===== src/rtl/wb_router_pkg.sv =====
// Shared types and constants for the Wishbone slave router.
// Holds the FSM state encoding, the error read-back word and the sticky error bit indices.
package wb_router_pkg;

  typedef enum logic [1:0] {
    ST_IDLE = 2'd0,
    ST_FWD  = 2'd1,
    ST_RESP = 2'd2
  } state_t;

  localparam logic [31:0] ERR_DATA    = 32'hDEAD_BEEF;
  localparam int          ERR_DECODE  = 0;
  localparam int          ERR_TIMEOUT = 1;

  // Wide enough for the largest permitted timeout of 65535 cycles.
  localparam int          TMO_CNT_W   = 16;

  // A new error in the same cycle as a clear keeps its bit set.
  function automatic logic [1:0] err_next(input logic [1:0] cur,
                                          input logic       clr,
                                          input logic [1:0] set);
    return (clr ? 2'b00 : cur) | set;
  endfunction

endpackage


===== src/rtl/wb_router_decode.sv =====
// Address decoder for wb_slave_router: maps the upper address bits to {hit, slave index}.
// Purely combinational; only bits [31:SLV_SHIFT] take part in the decision.
module wb_router_decode
  import wb_router_pkg::*;
#(
  parameter int         NSLV      = 4,
  parameter logic [7:0] BASE_HI   = 8'h30,
  parameter int         SLV_SHIFT = 12,
  parameter int         IDXW      = 2
) (
  input  logic [31-SLV_SHIFT:0] adr_hi,
  output logic                  hit,
  output logic [IDXW-1:0]       idx
);

  logic upper_zero;
  logic base_ok;
  logic idx_ok;

  // Bits between the slave index field and the base byte must be clear.
  always_comb begin
    upper_zero = 1'b1;
    for (int b = IDXW; b < 24 - SLV_SHIFT; b++) begin
      if (adr_hi[b]) upper_zero = 1'b0;
    end
  end

  assign idx     = adr_hi[IDXW-1:0];
  assign base_ok = (adr_hi[31-SLV_SHIFT -: 8] == BASE_HI);
  assign idx_ok  = (int'(idx) < NSLV);
  assign hit     = base_ok && upper_zero && idx_ok;

endmodule


===== src/rtl/wb_slave_router.sv =====
// Wishbone classic router: forwards each upstream transfer to one of NSLV slaves and returns
// a single registered ack. Macro WB_ROUTER_IRQ_EN enables err_irq_o; otherwise it is tied low.
module wb_slave_router
  import wb_router_pkg::*;
#(
  parameter int         NSLV      = 4,
  parameter logic [7:0] BASE_HI   = 8'h30,
  parameter int         SLV_SHIFT = 12,
  parameter int         TIMEOUT   = 255
) (
  input  logic                 wb_clk_i,
  input  logic                 wb_rst_i,
  input  logic                 wbs_cyc_i,
  input  logic                 wbs_stb_i,
  input  logic                 wbs_we_i,
  input  logic [3:0]           wbs_sel_i,
  input  logic [31:0]          wbs_adr_i,
  input  logic [31:0]          wbs_dat_i,
  output logic                 wbs_ack_o,
  output logic [31:0]          wbs_dat_o,
  output logic [NSLV-1:0]      m_cyc_o,
  output logic [NSLV-1:0]      m_stb_o,
  output logic                 m_we_o,
  output logic [3:0]           m_sel_o,
  output logic [31:0]          m_adr_o,
  output logic [31:0]          m_dat_o,
  input  logic [32*NSLV-1:0]   m_dat_i,
  input  logic [NSLV-1:0]      m_ack_i,
  output logic [1:0]           err_status_o,
  input  logic                 err_clr_i,
  output logic                 err_irq_o
);

  localparam int IDXW = $clog2(NSLV);

  state_t                 state_q, state_d;
  logic [TMO_CNT_W-1:0]   cnt_q, cnt_d;
  logic [IDXW-1:0]        idx_q, idx_d;
  logic [NSLV-1:0]        sel_oh_q, sel_oh_d;
  logic                   m_we_d;
  logic [3:0]             m_sel_d;
  logic [31:0]            m_adr_d;
  logic [31:0]            m_dat_d;
  logic [31:0]            rdat_d;
  logic                   ack_d;
  logic [1:0]             err_set;
  logic [1:0]             err_d;

  logic                   dec_hit;
  logic [IDXW-1:0]        dec_idx;
  logic [31:0]            slv_dat [NSLV];
  logic                   slv_ack;
  logic [31:0]            slv_rdat;
  logic                   timed_out;

  wb_router_decode #(
    .NSLV      (NSLV),
    .BASE_HI   (BASE_HI),
    .SLV_SHIFT (SLV_SHIFT),
    .IDXW      (IDXW)
  ) u_decode (
    .adr_hi (wbs_adr_i[31:SLV_SHIFT]),
    .hit    (dec_hit),
    .idx    (dec_idx)
  );

  for (genvar g = 0; g < NSLV; g++) begin : g_slv
    assign slv_dat[g] = m_dat_i[32*g +: 32];
  end

  // Only the latched slave's ack and data are ever looked at.
  assign slv_ack   = m_ack_i[idx_q];
  assign slv_rdat  = slv_dat[idx_q];
  assign timed_out = (cnt_q == TMO_CNT_W'(TIMEOUT));

  assign m_cyc_o   = sel_oh_q;
  assign m_stb_o   = sel_oh_q;

  always_comb begin
    state_d  = state_q;
    cnt_d    = cnt_q;
    idx_d    = idx_q;
    sel_oh_d = sel_oh_q;
    m_we_d   = m_we_o;
    m_sel_d  = m_sel_o;
    m_adr_d  = m_adr_o;
    m_dat_d  = m_dat_o;
    rdat_d   = wbs_dat_o;
    ack_d    = 1'b0;
    err_set  = 2'b00;
    case (state_q)
      ST_IDLE: begin
        if (wbs_cyc_i && wbs_stb_i) begin
          m_we_d  = wbs_we_i;
          m_sel_d = wbs_sel_i;
          m_adr_d = wbs_adr_i;
          m_dat_d = wbs_dat_i;
          cnt_d   = '0;
          if (dec_hit) begin
            state_d = ST_FWD;
            idx_d   = dec_idx;
            for (int i = 0; i < NSLV; i++) begin
              sel_oh_d[i] = (dec_idx == IDXW'(i));
            end
          end else begin
            state_d              = ST_RESP;
            rdat_d               = ERR_DATA;
            ack_d                = 1'b1;
            err_set[ERR_DECODE]  = 1'b1;
          end
        end
      end
      ST_FWD: begin
        // Master abort beats everything; a slave ack beats the timeout.
        if (!wbs_cyc_i) begin
          state_d  = ST_IDLE;
          sel_oh_d = '0;
          cnt_d    = '0;
        end else if (slv_ack) begin
          state_d  = ST_RESP;
          sel_oh_d = '0;
          cnt_d    = '0;
          rdat_d   = m_we_o ? 32'h0 : slv_rdat;
          ack_d    = 1'b1;
        end else if (timed_out) begin
          state_d              = ST_RESP;
          sel_oh_d             = '0;
          cnt_d                = '0;
          rdat_d               = ERR_DATA;
          ack_d                = 1'b1;
          err_set[ERR_TIMEOUT] = 1'b1;
        end else begin
          cnt_d = cnt_q + 1'b1;
        end
      end
      ST_RESP: begin
        state_d = ST_IDLE;
      end
      default: begin
        state_d  = ST_IDLE;
        sel_oh_d = '0;
        cnt_d    = '0;
      end
    endcase
  end

  assign err_d = err_next(err_status_o, err_clr_i, err_set);

  always_ff @(posedge wb_clk_i or posedge wb_rst_i) begin
    if (wb_rst_i) begin
      state_q      <= ST_IDLE;
      cnt_q        <= '0;
      idx_q        <= '0;
      sel_oh_q     <= '0;
      m_we_o       <= 1'b0;
      m_sel_o      <= 4'h0;
      m_adr_o      <= 32'h0;
      m_dat_o      <= 32'h0;
      wbs_dat_o    <= 32'h0;
      wbs_ack_o    <= 1'b0;
      err_status_o <= 2'b00;
    end else begin
      state_q      <= state_d;
      cnt_q        <= cnt_d;
      idx_q        <= idx_d;
      sel_oh_q     <= sel_oh_d;
      m_we_o       <= m_we_d;
      m_sel_o      <= m_sel_d;
      m_adr_o      <= m_adr_d;
      m_dat_o      <= m_dat_d;
      wbs_dat_o    <= rdat_d;
      wbs_ack_o    <= ack_d;
      err_status_o <= err_d;
    end
  end

`ifdef WB_ROUTER_IRQ_EN
  always_ff @(posedge wb_clk_i or posedge wb_rst_i) begin
    if (wb_rst_i) err_irq_o <= 1'b0;
    else          err_irq_o <= |err_d;
  end
`else
  assign err_irq_o = 1'b0;
`endif

endmodule

===== config.mk =====
export PLATFORM = asap7
export DESIGN_NAME = wb_slave_router
export DESIGN_NICKNAME = d
export VERILOG_FILES = /design/src/rtl/wb_router_pkg.sv /design/src/rtl/wb_router_decode.sv /design/src/rtl/wb_slave_router.sv
export SDC_FILE = /design/constraint.sdc
export NUM_CORES = 1
export LEC_CHECK = 0
export ABC_AREA = 0
export BUFFER_PORTS_ARGS = -buffer_cell BUFx4_ASAP7_75t_R
export CAP_MARGIN = 15
export CORE_ASPECT_RATIO = 1.25
export CORE_MARGIN = 1
export CORE_UTILIZATION = 50
export CORNER = WC
export DETAILED_ROUTE_END_ITERATION = 10
export HOLD_SLACK_MARGIN = 12.0
export PLACE_DENSITY_LB_ADDON = 0.05
export SETUP_SLACK_MARGIN = 30.0
export SKIP_CTS_REPAIR_TIMING = 1
export SYNTH_ARGS = -nofsm -noshare
export SYNTH_HDL_FRONTEND = slang
export SYNTH_SLANG_ARGS = --single-unit

===== constraint.sdc =====
# times in ps, capacitances in fF
create_clock -name wb_clk_i -period 990 [get_ports wb_clk_i]
set_input_delay 99 -clock wb_clk_i [delete_from_list [all_inputs] [get_ports wb_clk_i]]
set_output_delay 99 -clock wb_clk_i [all_outputs]
set_load 5 [all_outputs]

==> impl_metrics.env <==
export IMPL_wl_m4_um=435
export IMPL_p_int_w=0.000248
export IMPL_required_ps=1072
export IMPL_synth_seq_area_share_pct=43.4
export IMPL_drc_errors=0
export IMPL_critPathKind="flip-flop to flip-flop"
export IMPL_yosysWarnings=1
export IMPL_worst_path_max_fanout=36
export IMPL_start_util_pct=50.9
export IMPL_drive_above_1_share_pct=48.9
export IMPL_p_leak_nw=1760
export IMPL_ioPinCount=319
export IMPL_routed_wl_m3_um=1250
export IMPL_tightest_slew_ps=272
export IMPL_tns_ps=0
export IMPL_die_width_um=15.4
export IMPL_setup_viol=0
export IMPL_crit_family="compound AO/OA/AOI/OAI gates"
export IMPL_async_flop_share_pct=100
export IMPL_syn2layout_area_growth_pct=38.2
export IMPL_critPathArrivalTime_ps=742
export IMPL_syn_area_per_cell_um2=0.129
export IMPL_grt_pass1_vias=8347
export IMPL_viasPerCell=6.43
export IMPL_die_area_um2=288
export IMPL_hold_viol=0
export IMPL_gp_congestion=0.571
export IMPL_crit_path_start_kind="flip-flop"
export IMPL_synth_cells=869
export IMPL_sw_frac_of_total_pct=28.5
export IMPL_finalPower_w=0.000350
export IMPL_relSlewSlack_pct=14.9
export IMPL_crit_chain="INVx2, AO211x2, AO22x2, AOI22x1, BUFx2, OAI21x1"
export IMPL_grt_pass1_wl_um=4250
export IMPL_p_sw_w=0.0000998
export IMPL_num_antenna_cells=0
export IMPL_crit_path_max_incr_delay_ps=121
export IMPL_cts_root_buf="BUFx4"
export IMPL_ir_drop_mv=0.991
export IMPL_grt_max_degree=106
export IMPL_routed_wl_um=2790
export IMPL_die_h_um=18.7
export IMPL_first_pass_iters=4
export IMPL_end_kind="flip-flop"
export IMPL_netlist_area_leader_share_pct=43.4
export IMPL_period_share_pct=66.6
export IMPL_worst_r2r_endpoint="wbs_dat_o[20]"
export IMPL_vias=9058
export IMPL_power_density_nw_per_um2=2260
export IMPL_htree_levels=4
export IMPL_yosysUniqueCellTypes=37
export IMPL_io_buffers=317
export IMPL_cts_tree="done"
export IMPL_r2r_setup_slack_ps=330
export IMPL_grt_usage_pct=11.7
export IMPL_yosys_top_cells_count="INVx1 (184), DFFASRHQNx1 (128), OA21x2 (118)"
export IMPL_cap_violations=0
export IMPL_rsz0062_at_grt="no"
export IMPL_seqPwrFrac_pct=32.1
export IMPL_std_cell_rows=61
export IMPL_cts_clk_slew_worst_paths_ps=22
export IMPL_cts_sinks=128
export IMPL_wl_m2_um=926
export IMPL_skew_ps=7.36
export IMPL_hpwl_um=2080
export IMPL_cts_buffer_depth=2
export IMPL_layout_min_cycle_time_ps=660
export IMPL_wire_per_inst_um=1.98
export IMPL_synth_most_common_cell="INVx1"
export IMPL_cts_buffers_inserted=17
export IMPL_cp_num_buf_inv=2
export IMPL_post_route_util_pct=70.4
export IMPL_drt_iter0_markers=281
export IMPL_rr_startpoint="idx_q[0]"
export IMPL_fmax_mhz=1520
export IMPL_ys_seq_elements=128
export IMPL_slew_viol_final=0
export IMPL_cp_slowest_cell="AO22x2"
export IMPL_synth_top_cell_by_area="DFFASRHQNx1"
export IMPL_core_area_um2=220
export IMPL_hold_class="input pin to asynchronous set/reset pin"
export IMPL_pwr_share_comb_pct=29.5
export IMPL_netlist_area_um2=112
export IMPL_synth_area_leaders="DFFASRHQNx1 (43%), OA21x2 (11%), INVx1 (7.2%)"
export IMPL_reg2reg_depth=6
export IMPL_synthFlopType="DFFASRHQNx1"
export IMPL_ant_nets=0
export IMPL_outcome="finished, final reports clean"
export IMPL_clkPwrFrac_pct=38.3
export IMPL_grt_overflow_total=0
export IMPL_nets=1480
export IMPL_insertion_delay_ps=122
==> metal layers <==
| metal | track usage (%) | vias up | part of all wire, % |
|---|---|---|---|
| M2 | 25.2 | 4758 | 33 |
| M5 | 4.72 | 0 | 6.6 |
| M3 | 21.6 | 618 | 45 |
| M7 | 0 | - | 0 |
| M4 | 6.80 | 165 | 16 |
| M1 | - | 3517 | - |
| M6 | 0 | 0 | 0 |
==> sequential cells by signal, summed over array words and instances (netlist names) <==
register	flops
m_dat_o	32
m_cyc_o	4
idx_q	2
m_sel_o	4
state_q	2
cnt_q	16
wbs_ack_o	1
wbs_dat_o	32
err_status_o	2
m_adr_o	32
m_we_o	1
==> cell families (layout without fill, tap and decap cells) <==
group	count (synthesis)	in the layout	share of synthesized area, %
AND/OR/NAND/NOR	212	212	17.2
AO/OA/AOI/OAI	272	272	27.0
flip-flops	128	128	43.4
buffers and inverters	252	543	11.9
XOR/XNOR	3	3	0.430
other	2	129	0.0782
==> worst max-delay path by stage <==
| stage | from | endpoint | slack [ps] | cells after the start |
|---|---|---|---|---|
| floorplan | wb_rst_i | cnt_q[0] | 283 | 1 |
| CTS | idx_q[0] | wbs_dat_o[20] | 328 | 6 |
| detailed placement | wbs_adr_i[31] | wbs_dat_o[11] | 301 | 7 |
| global route | idx_q[0] | wbs_dat_o[22] | 304 | 6 |
| finish | idx_q[0] | wbs_dat_o[20] | 330 | 6 |
| global placement | wbs_adr_i[31] | wbs_dat_o[10] | 307 | 7 |
==> area by class of cell <==
type,count,area [um2]
Fill cell,1190,65.0
Tie cell,129,5.64
Clock buffer,27,5.26
Tap cell,122,3.56
Timing Repair Buffer,326,33.2
Sequential cell,128,48.5
Clock inverter,5,0.408
Multi-Input combinational cell,487,49.9
Inverter,185,8.15
==> placed cells by master, fill, tap and decap left out, types with 4 or more instances in the layout <==
master / count
BUFx4: 318
INVx1: 183
DFFASRHQNx1: 128
TIEHIx1: 128
OA21x2: 118
OR2x2: 66
NAND2x1: 56
AO21x1: 55
OA211x2: 40
AND2x2: 33
AO221x1: 32
BUFx10: 21
OR4x1: 19
AND3x1: 14
OAI21x1: 11
OR3x1: 9
BUFx8: 5
AND4x1: 4
INVx4: 4
BUFx2: 4
==> power groups by stage <==
stage | clock network [W] | registers, W | logic (W)
2_1_floorplan | 0 | 0.000115 | 0.0000627
5_1_grt | 0.000139 | 0.000113 | 0.000107
4_1_cts | 0.000135 | 0.000112 | 0.000104
3_5_place_dp | 0 | 0.000114 | 0.000103
3_3_place_gp | 0 | 0.000114 | 0.000103
6_report | 0.000134 | 0.000112 | 0.000103
==> per-stage QoR <==
stage / std cells / area [um2] / setup slack [ps] / hold slack (ps)
after floorplan: 996 / 117 / 283 / 81.3
after global placement: 1377 / 149 / 307 / 85.2
after detailed placement: 1377 / 149 / 301 / 87.5
after CTS: 1409 / 155 / 328 / 20.0
after global routing: 1409 / 155 / 304 / 14.0
final: 1409 / 155 / 330 / 23.5
Power figures use the tool's default switching activity.
